**config.mk**
```make
export PLATFORM = asap7
export DESIGN_NAME = led_fade_sequencer
export DESIGN_NICKNAME = d
export VERILOG_FILES = /design/src/rtl/led_fade_sequencer.sv
export SDC_FILE = /design/constraint.sdc
export NUM_CORES = 1
export LEC_CHECK = 0
export ABC_AREA = 1
export BUFFER_PORTS_ARGS = -buffer_cell BUFx4_ASAP7_75t_R
export CAP_MARGIN = 15
export CORE_MARGIN = 1
export CORE_UTILIZATION = 55
export CORNER = TC
export CTS_CLUSTER_DIAMETER = 5
export DETAILED_ROUTE_END_ITERATION = 10
export GPL_TIMING_DRIVEN = 0
export PLACE_DENSITY = 0.75
export SYNTH_ARGS = -nofsm -noshare
export SYNTH_HDL_FRONTEND = slang
export SYNTH_SLANG_ARGS = --single-unit
```
**constraint.sdc**
```tcl
# times in ps, capacitances in fF
create_clock -name clk -period 1055 [get_ports clk]
set_input_delay 211 -clock clk [delete_from_list [all_inputs] [get_ports clk]]
set_output_delay 211 -clock clk [all_outputs]
set_load 2 [all_outputs]
```
**src/rtl/led_fade_sequencer.sv**
```systemverilog
// led_fade_sequencer: turns button presses into RGB preset targets and fades
// the live colour one LSB per step, stepping only on PWM period boundaries.
module led_fade_sequencer #(
  parameter int unsigned STEP_PERIODS = 4
) (
  input  logic        clk,
  input  logic        rst,
  input  logic [7:0]  btn,
  output logic [23:0] color,
  output logic [7:0]  pwm_cnt,
  output logic        period_end,
  output logic        busy
);

  typedef enum logic {
    IDLE,
    FADE
  } state_t;

  localparam logic [7:0] LAST = 8'(STEP_PERIODS - 1);

  state_t      state_q;
  logic [7:0]  cnt_q;
  logic [7:0]  btn_q;
  logic [7:0]  step_q;
  logic [23:0] color_q;
  logic [23:0] color_d;
  logic [23:0] target_q;
  logic [23:0] target_d;
  logic [23:0] preset;
  logic [7:0]  req;
  logic [7:0]  req_lo;
  logic        has_req;
  logic        do_step;

  function automatic logic [7:0] toward(
    input logic [7:0] c,
    input logic [7:0] t
  );
    logic [7:0] r;
    r = c;
    if (c < t) r = c + 8'd1;
    else if (c > t) r = c - 8'd1;
    return r;
  endfunction

  assign period_end = (cnt_q == 8'hFF);

  // Isolating the lowest set request bit gives a one-hot select.
  always_comb begin
    req     = btn & ~btn_q;
    req_lo  = req & (~req + 8'd1);
    has_req = |req;
    preset  = '0;
    unique case (1'b1)
      req_lo[0]: preset = 24'hFF0000;
      req_lo[1]: preset = 24'hFF8000;
      req_lo[2]: preset = 24'hFFFF00;
      req_lo[3]: preset = 24'h00FF00;
      req_lo[4]: preset = 24'h0000FF;
      req_lo[5]: preset = 24'h4B0082;
      req_lo[6]: preset = 24'h8F00FF;
      req_lo[7]: preset = 24'h000000;
      default:   preset = '0;
    endcase
  end

  always_comb begin
    do_step  = (state_q == FADE) && period_end && (step_q == LAST);
    color_d  = color_q;
    target_d = target_q;
    if (do_step) begin
      color_d = {toward(color_q[23:16], target_q[23:16]),
                 toward(color_q[15:8],  target_q[15:8]),
                 toward(color_q[7:0],   target_q[7:0])};
    end
    if (has_req) target_d = preset;
  end

  always_ff @(posedge clk or negedge rst) begin
    if (!rst) begin
      state_q  <= IDLE;
      cnt_q    <= '0;
      btn_q    <= '0;
      step_q   <= '0;
      color_q  <= '0;
      target_q <= '0;
    end else begin
      cnt_q    <= cnt_q + 8'd1;
      btn_q    <= btn;
      color_q  <= color_d;
      target_q <= target_d;
      unique case (state_q)
        IDLE: begin
          step_q <= '0;
          if (has_req && (preset != color_q)) state_q <= FADE;
        end
        FADE: begin
          // Stepped colour is compared with the possibly reloaded target.
          if (color_d == target_d) begin
            state_q <= IDLE;
            step_q  <= '0;
          end else if (do_step) begin
            step_q <= '0;
          end else if (period_end) begin
            step_q <= step_q + 8'd1;
          end
        end
      endcase
    end
  end

  assign color   = color_q;
  assign pwm_cnt = cnt_q;
  assign busy    = (state_q == FADE);

endmodule

```
==> flow_metrics.tcl, run 1 <==
set metrics [dict create \
    clk_path_buf_depth 2 \
    status "finished clean" \
    synth_top_area_cell "DFFASRHQNx1" \
    ys_warn_count 1 \
    netlist_instances 904 \
    worst_slew_pin_slew_ps 214 \
    remaining_drc_errors 0 \
    netlist.area_leader.share 0.255 \
    rows 51 \
    maxSlewViolCount 0 \
    fin_crit_sh 0.592 \
    seq_area_frac_synth 0.255 \
    netlist_area_um2 109 \
    fin_skew_ps 5.09 \
    io_pins 44 \
    ant_nets 0 \
    p_per_area_nw_per_um2 1500 \
    portBuffers 43 \
    viasPerCell 6.41 \
    hold_end "pwm_cnt[0]" \
    timing.hold.ws_ps 63.8 \
    drt-initial-drc-count 100 \
    finalPower_mw 0.181 \
    grt_max_degree 74 \
    overflow 0 \
    cts-hold-fix-buffers 0 \
    synth_area_leaders "DFFASRHQNx1 (25%), NAND2x1 (13%), NOR2x1 (10%)" \
    drt-pass1-iter-count 3 \
    die_w_um 16.1 \
    ff2ff_path_depth 17 \
    fin_util 0.628 \
    p_leak_nw 104 \
    fillers 1103 \
    ir_drop_uv 587 \
    ctsRootBufferMaster "BUFx4" \
    worst_setup_path_start_kind "primary input" \
    maxCapViolations 0 \
    cts_setup_buffers 0 \
    reg2reg_slack_ps 491 \
    fmax_mhz 1600 \
    async_flop_share 1.00 \
    grt_use_m3 0.188 \
    initial_utilization 0.564 \
    busiest_layer "M2" \
    hp-start "pwm_cnt[0]" \
    slew-limit-headroom 0.333 \
    syn_to_final_growth_pct 11.3 \
    fin_tns_setup_ps 0 \
    clock_sinks 73 \
    core_area_um2 193 \
    critPathKind "primary input to register" \
    gp_routability_congestion 0.567 \
    path_max_fanout 10 \
    use_m2 0.231 \
    hp-class "register to register" \
    rsz0062_at_grt "false" \
    finalWorstSetupSlack_ps 430 \
    setup_viol 0 \
    ys_types 33 \
    ctsHtreeMaxLevel 3 \
    use_m4 0.0163 \
    worstHoldPathCells 0 \
    die_y_um 16.1 \
    layout-drive-gt1-share 0.241 \
    arrival_ps 670 \
    reg2reg_from "pwm_cnt[0]" \
    synthFlopType "DFFASRHQNx1" \
    cts-resized-gates 0 \
    avgSynthCellArea_um2 0.120 \
    timing.rr.end "step_q[1]" \
    die_area_um2 258 \
    vias 7284 \
    place_ws_ps 358 \
    cts_inserted_buffers 9 \
    finalHoldViolCount 0 \
    end_kind "register" \
    clk_latency_ps 66 \
    min_period_ps 625 \
    first_global_vias 6594 \
    cp_data_required_time_ps 1100 \
    diodes 0 \
    tritoncts "built" \
    route.final.wire_length_um 1940 \
    path_clk_slew_ps 27 \
    grt_pass1_wl_um 3180 \
    nets 1040 \
    dp_hpwl_um 1520 \
    yosys-top-cells-count "NAND2x1 (156), NOR2x1 (125), INVx1 (118)" \
    grt_usage 0.0940 \
    yosys_register_bits 73 \
    wl_per_cell_um 1.71 \
    yosysMostFrequentCell "NAND2x1" \
]
## cell usage in the layout (no fill, tap or decap), types with 7 or more instances in the layout
master       Yosys  final
BUFx3           14     14
BUFx6f           7      7
TIEHIx1          1     73
OAI21x1         54     54
BUFx2           19     19
DFFASRHQNx1     73     73
AO21x1          30     30
NAND2x2         12     12
NAND3x1         35     35
XOR2x2          51     51
NOR2x1         125    125
AOI21x1         66     66
XNOR2x2         17     17
INVx2           21     21
NAND2x1        156    156
BUFx4            0     52
NOR2x2           9      9
INVx1          118    118
OR3x1           12     12
AND3x1          20     20
NOR3x1           9      9
AND2x2          26     26
## worst max-delay path, stage by stage
cell	delay, ps
BUFx4	23
NAND2x1	18
NAND2x1	18
NOR2x1	21
AND3x1	33
AND2x2	25
BUFx3	29
BUFx3	36
AO21x1	25
BUFx2	26
INVx1	17
AOI21x1	16
NOR2x1	15
NOR2x1	14
NAND2x1	12
NOR2x1	13
AOI21x1	44
NAND2x2	42
NAND2x1	15
NAND2x1	11
## metal layers
metal | part of all wire | routed length [um]
M2 | 0.42 | 809
M3 | 0.49 | 960
M4 | 0.068 | 133
M5 | 0.020 | 38
M6 | 0 | 0
M7 | 0 | 0
## flip-flops by register name, indices dropped and copies added, names as in the netlist
name      count
btn_q         8
target_q     24
busy          1
pwm_cnt       8
color        24
step_q        8
## metrics by stage
step | instance area [um2] | std cells
floorplan | 112 | 976
global placement | 119 | 1121
detailed placement | 119 | 1121
CTS | 121 | 1137
global route | 121 | 1137
finish | 121 | 1137
## report_power, final
| part | internal, mW | switching, mW |
|---|---|---|
| Clock | 0.0249 | 0.0330 |
| Sequential | 0.0567 | 0.00372 |
| Combinational | 0.0241 | 0.0383 |
| Total | 0.106 | 0.0750 |
## kinds of logic after synthesis
family	count (synthesis)	share of synthesized area
xor+xnor	75	0.112
buf+inv	185	0.0962
simple gates	412	0.375
other cells	1	0.000402
compound gates	158	0.162
flops	73	0.255
## worst max path at each step
stage	from	endpoint	depth (start not counted)	slack, ps
floorplan	btn[2]	step_q[1]	19	444
global placement	btn[2]	step_q[4]	20	359
detailed placement	btn[2]	step_q[1]	20	358
CTS	btn[2]	step_q[1]	20	431
global route	btn[2]	step_q[1]	20	410
finish	btn[2]	step_q[1]	20	430
## area by class of cell
cell class | count | area [um2] | share of cell area
multi-input combinational | 645 | 70.5 | 0.583
clock inverter | 5 | 0.452 | 0.00374
inverter | 145 | 6.82 | 0.0564
sequential | 73 | 27.7 | 0.229
timing repair buffer | 43 | 4.39 | 0.0363
clock buffer | 11 | 1.30 | 0.0107
tap | 102 | 2.97 | 0.0246
tie | 73 | 3.19 | 0.0264
buffer | 40 | 3.63 | 0.0300
Note: power is estimated with default switching activity, not from simulation.
==> run 2, diff against run 1 <==
==> constraint.sdc (replaced) <==
# times in ps, capacitances in fF
create_clock -name clk -period 580 [get_ports clk]
set_input_delay 116 -clock clk [delete_from_list [all_inputs] [get_ports clk]]
set_output_delay 116 -clock clk [all_outputs]
set_load 2 [all_outputs]
==> flow_metrics.tcl, run 2 (synthesis gave the netlist of run 1 again) <==
set metrics [dict create \
    layout-drive-gt1-share 0.243 \
    hp-class "primary input to register" \
    worst_slew_pin_slew_ps 215 \
    timing.hold.ws_ps 57.1 \
    maxCapViolations 0 \
    portBuffers 43 \
    grt_pass1_wl_um 3180 \
    tritoncts "built" \
    wl_m2_um 810 \
    ant_nets 0 \
    finalHoldViolCount 0 \
    crit_chain "NOR3x1 -> NAND3x1 -> NOR3x1 -> NAND3x2 -> NOR2x1 -> XOR2x2 -> XOR2x2 -> NOR2x1 -> INVx1 -> NOR2x1 -> NAND2x1 -> NOR2x1 -> AOI21x1 -> BUFx3 -> NAND3x1 -> NAND2x1" \
    status "finished clean" \
    ctsRootBufferMaster "BUFx4" \
    regArea_um2 27.7 \
    p_leak_nw 105 \
    worst_setup_path_start_kind "register" \
    p_per_area_nw_per_um2 2710 \
    maxSlewViolCount 0 \
    initial_utilization 0.564 \
    clk_latency_ps 66 \
    dpl_cell_area_um2 119 \
    route.final.wire_length_um 1950 \
    multi_input_area_um2 70.7 \
    cts_inserted_buffers 9 \
    fin_crit_sh 0.919 \
    routed.top_layer "M5" \
    stdcell_area_um2 121 \
    fillers 1097 \
    grt_max_degree 74 \
    cp_slowest_cell "DFFASRHQNx1" \
    ir_drop_uv 1060 \
    final_common_cell "NAND2x1" \
    viasPerCell 6.48 \
    remaining_drc_errors 0 \
    drt-initial-drc-count 100 \
    core_area_um2 193 \
    clk_path_buf_depth 2 \
    min_period_ps 533 \
    critPathKind "register to register" \
    finalPower_mw 0.329 \
    ctsHtreeMaxLevel 3 \
    syn_to_final_growth_pct 11.6 \
    cts-hold-fix-buffers 0 \
    vias 7379 \
    arrival_ps 581 \
    slew-limit-headroom 0.327 \
    dp_hpwl_um 1520 \
    io_pins 44 \
    path_max_fanout 8 \
    finalWorstSetupSlack_ps 46.8 \
    final_cell_mix "NAND2x1 (156), NOR2x1 (125), INVx1 (118), DFFASRHQNx1 (73), TIEHIx1 (73)" \
    rsz0062_at_grt "false" \
    first_global_vias 6594 \
    setup_viol 0 \
    nets 1042 \
    die_area_um2 258 \
    die_w_um 16.1 \
    end_kind "register" \
    rows 51 \
    slowest_delay_ps 81 \
    overflow 0 \
    die_y_um 16.1 \
    gp_routability_congestion 0.567 \
    wl_per_cell_um 1.71 \
    place_ws_ps -22.2 \
    path_clk_slew_ps 26 \
    m4_length_um 136 \
    clock_sinks 73 \
    grt_usage 0.0940 \
    fin_util 0.630 \
    m3_length_um 965 \
    diodes 0 \
    crit_path_frequent_cell "NOR2x1" \
    fin_skew_ps 5.15 \
    drt-pass1-iter-count 3 \
    cp_data_required_time_ps 628 \
    fmax_mhz 1880 \
]
run 2: cell types whose count changed in the layout (fill, tap and decap cells not counted):
cell,delta
NAND3x1,-1
NAND3x2,+1
BUFx6f,+1
BUFx3,+1
run 2: power by group:
group          leakage [nW]  switching (mW)  internal, mW
Clock                  2.16          0.0599        0.0452
Sequential             11.5         0.00679         0.103
Combinational          91.2          0.0697        0.0438
run 2: per-stage QoR:
step / TNS [ps] / instances
after CTS: 0 / 1137
after floorplan: 0 / 976
after global routing: 0 / 1139
after global placement: -103 / 1121
final: 0 / 1139
after detailed placement: -106 / 1121
run 2: cell type report:
type                    instances  share of cell area
plain buffers                  40              0.0299
inverters                     145              0.0562
clock buffers                  11              0.0107
multi-input cells             645               0.582
repair buffers                 45              0.0381
tie cells                      73              0.0263
clock inverters                 5             0.00373
well taps                     102              0.0245
flip-flops and latches         73               0.228
run 2: layer usage:
metal,GRT usage,up-vias
M7,0,-
M6,0,0
M5,0.0219,0
M4,0.0163,41
M3,0.188,294
M2,0.231,4093
M1,-,2951
run 2: repair_timing:
item,in CTS,in global routing
setup buffers,0,2
gates resized for setup,0,1
endpoints found under the hold margin,0,0
setup endpoints to repair,0,5
run 2: final timing paths:
path / startpoint / to / slack [ps] / cells past startpoint
max in group asynchronous: rst / color[4] / 446 / 1
setup reg to reg: pwm_cnt[0] / step_q[3] / 47 / 16
setup / recovery: pwm_cnt[0] / step_q[3] / 47 / 16
hold / removal: btn[4] / btn_q[4] / 57 / 1
min in group asynchronous: rst / color[22] / 74 / 1
hold reg to reg: pwm_cnt[0] / pwm_cnt[0] / 64 / 0
run 2: worst max-delay path, delay by kind of cell, from the launching register on:
family	cells	cell delay, ps
AND/OR/NAND/NOR	11	276
flip-flops	1	81
buffers and inverters	2	47
AO/OA/AOI/OAI	1	32
XOR/XNOR	2	70
==> run 3, diff against run 2 <==
--- a/config.mk
+++ b/config.mk
@@ -15,6 +15,7 @@
 export DETAILED_ROUTE_END_ITERATION = 10
 export GPL_TIMING_DRIVEN = 0
 export PLACE_DENSITY = 0.75
+export RECOVER_POWER = 25
 export SYNTH_ARGS = -nofsm -noshare
 export SYNTH_HDL_FRONTEND = slang
 export SYNTH_SLANG_ARGS = --single-unit
==> flow_metrics.tcl, run 3 (synthesis gave the netlist of run 1 again) <==
set metrics [dict create \
    overflow 0 \
    cts_inserted_buffers 9 \
    arrival_ps 581 \
    remaining_drc_errors 0 \
    nets 1042 \
    grt_usage 0.0940 \
    ant_nets 0 \
    rows 51 \
    ctsRootBufferMaster "BUFx4" \
    cp_top_family "simple AND/OR/NAND/NOR gates" \
    die_w_um 16.1 \
    route.final.wire_length_um 1950 \
    die_area_um2 258 \
    dp.cells 1121 \
    gp_routability_congestion 0.567 \
    wl_per_cell_um 1.71 \
    dp_hpwl_um 1520 \
    timing.hold.ws_ps 57.1 \
    ir_drop_uv 1060 \
    vias 7379 \
    cts-hold-fix-buffers 0 \
    p_per_area_nw_per_um2 2710 \
    rsz0062_at_grt "false" \
    final_common_cell "NAND2x1" \
    cp_data_required_time_ps 628 \
    finalPower_mw 0.329 \
    maxSlewViolCount 74 \
    crit_buf_inv 2 \
    final_cell_mix "NAND2x1 (156), NOR2x1 (125), INVx1 (118), DFFASRHQNx1 (73), TIEHIx1 (73)" \
    fin_skew_ps 5.15 \
    die_y_um 16.1 \
    path_max_fanout 8 \
    critPathKind "register to register" \
    hp-class "primary input to register" \
    fin_crit_sh 0.919 \
    finalHoldViolCount 0 \
    io_pins 44 \
    tritoncts "built" \
    grt_pass1_wl_um 3180 \
    crit_path_frequent_cell "NOR2x1" \
    slew-limit-headroom -0.109 \
    setup_viol 0 \
    end_kind "register" \
    diodes 0 \
    syn_to_final_growth_pct 11.6 \
    status "finished with violations" \
    drt-pass1-iter-count 3 \
    maxCapViolations 0 \
    fmax_mhz 1880 \
    grt_max_degree 74 \
    instances_no_fill 1139 \
    worst_slew_pin_slew_ps 355 \
    initial_utilization 0.564 \
    p_leak_nw 105 \
    worst_setup_path_start_kind "register" \
    clk_latency_ps 66 \
    layout-drive-gt1-share 0.243 \
    viasPerCell 6.48 \
    core_area_um2 193 \
    cp_slowest_cell "DFFASRHQNx1" \
    drt-initial-drc-count 100 \
    violations "max-slew violations" \
    clock_sinks 73 \
    first_global_vias 6594 \
    min_period_ps 533 \
    ctsHtreeMaxLevel 3 \
    slowest_delay_ps 81 \
    path_clk_slew_ps 26 \
    crit_chain "NOR3x1 -> NAND3x1 -> NOR3x1 -> NAND3x2 -> NOR2x1 -> XOR2x2 -> XOR2x2 -> NOR2x1 -> INVx1 -> NOR2x1 -> NAND2x1 -> NOR2x1 -> AOI21x1 -> BUFx3 -> NAND3x1 -> NAND2x1" \
    portBuffers 43 \
    clk_path_buf_depth 2 \
]
-- run 3: worst paths after layout --
path	cells after the start	slack, ps	startpoint	endpoint
worst max-delay path	16	47	pwm_cnt[0]	step_q[3]
worst min-delay path	1	57	btn[4]	btn_q[4]
worst max register to register	16	47	pwm_cnt[0]	step_q[3]
worst min register to register	0	64	pwm_cnt[0]	pwm_cnt[0]
max in group asynchronous	1	392	rst	color[4]
min in group asynchronous	1	112	rst	color[22]
-- run 3: per-stage QoR --
stage / TNS, ps / instance area (um2) / setup slack (ps) / utilization
6_report: 0 / 121 / 46.8 / 0.630
5_1_grt: 0 / 121 / 26.5 / 0.630
4_1_cts: 0 / 121 / 13.8 / 0.628
3_5_place_dp: -106 / 119 / -22.2 / 0.619
3_3_place_gp: -103 / 119 / -21.2 / 0.619
2_1_floorplan: 0 / 112 / 64.3 / -
-- run 3: worst reg2reg max path, stage delays in order (launching register included) --
cell	delay, ps
DFFASRHQNx1	81
NOR3x1	35
NAND3x1	27
NOR3x1	42
NAND3x2	58
NOR2x1	35
XOR2x2	36
XOR2x2	34
NOR2x1	15
INVx1	14
NOR2x1	13
NAND2x1	15
NOR2x1	16
AOI21x1	33
BUFx3	34
NAND3x1	12
NAND2x1	14
-- run 3: area by class of cell --
type	instances	area, um2
buffer	40	3.63
clock inverter	5	0.452
clock buffer	11	1.30
timing repair buffer	45	4.59
sequential	73	27.7
multi-input combinational	645	70.7
inverter	145	6.82
tap	102	2.97
tie	73	3.19
fill	1098	71.3
-- run 3: per-layer routing --
layer | GRT usage | vias to the layer above | routed length (um)
M1 | - | 2951 | -
M2 | 0.231 | 4093 | 810
M3 | 0.188 | 294 | 965
M4 | 0.0163 | 41 | 136
M5 | 0.0219 | 0 | 39
M6 | 0 | 0 | 0
M7 | 0 | - | 0
-- run 3: repair_timing --
item                       4_1_cts  5_1_grt
gates resized for setup          0        1
setup endpoints to repair        0        5
setup buffers                    0        2
-- run 3: power breakdown --
part	leakage, nW	switching [mW]	internal, mW
Combinational	91.2	0.0697	0.0438
Sequential	11.5	0.00679	0.103
Clock	2.16	0.0599	0.0452
Total	105	0.136	0.192
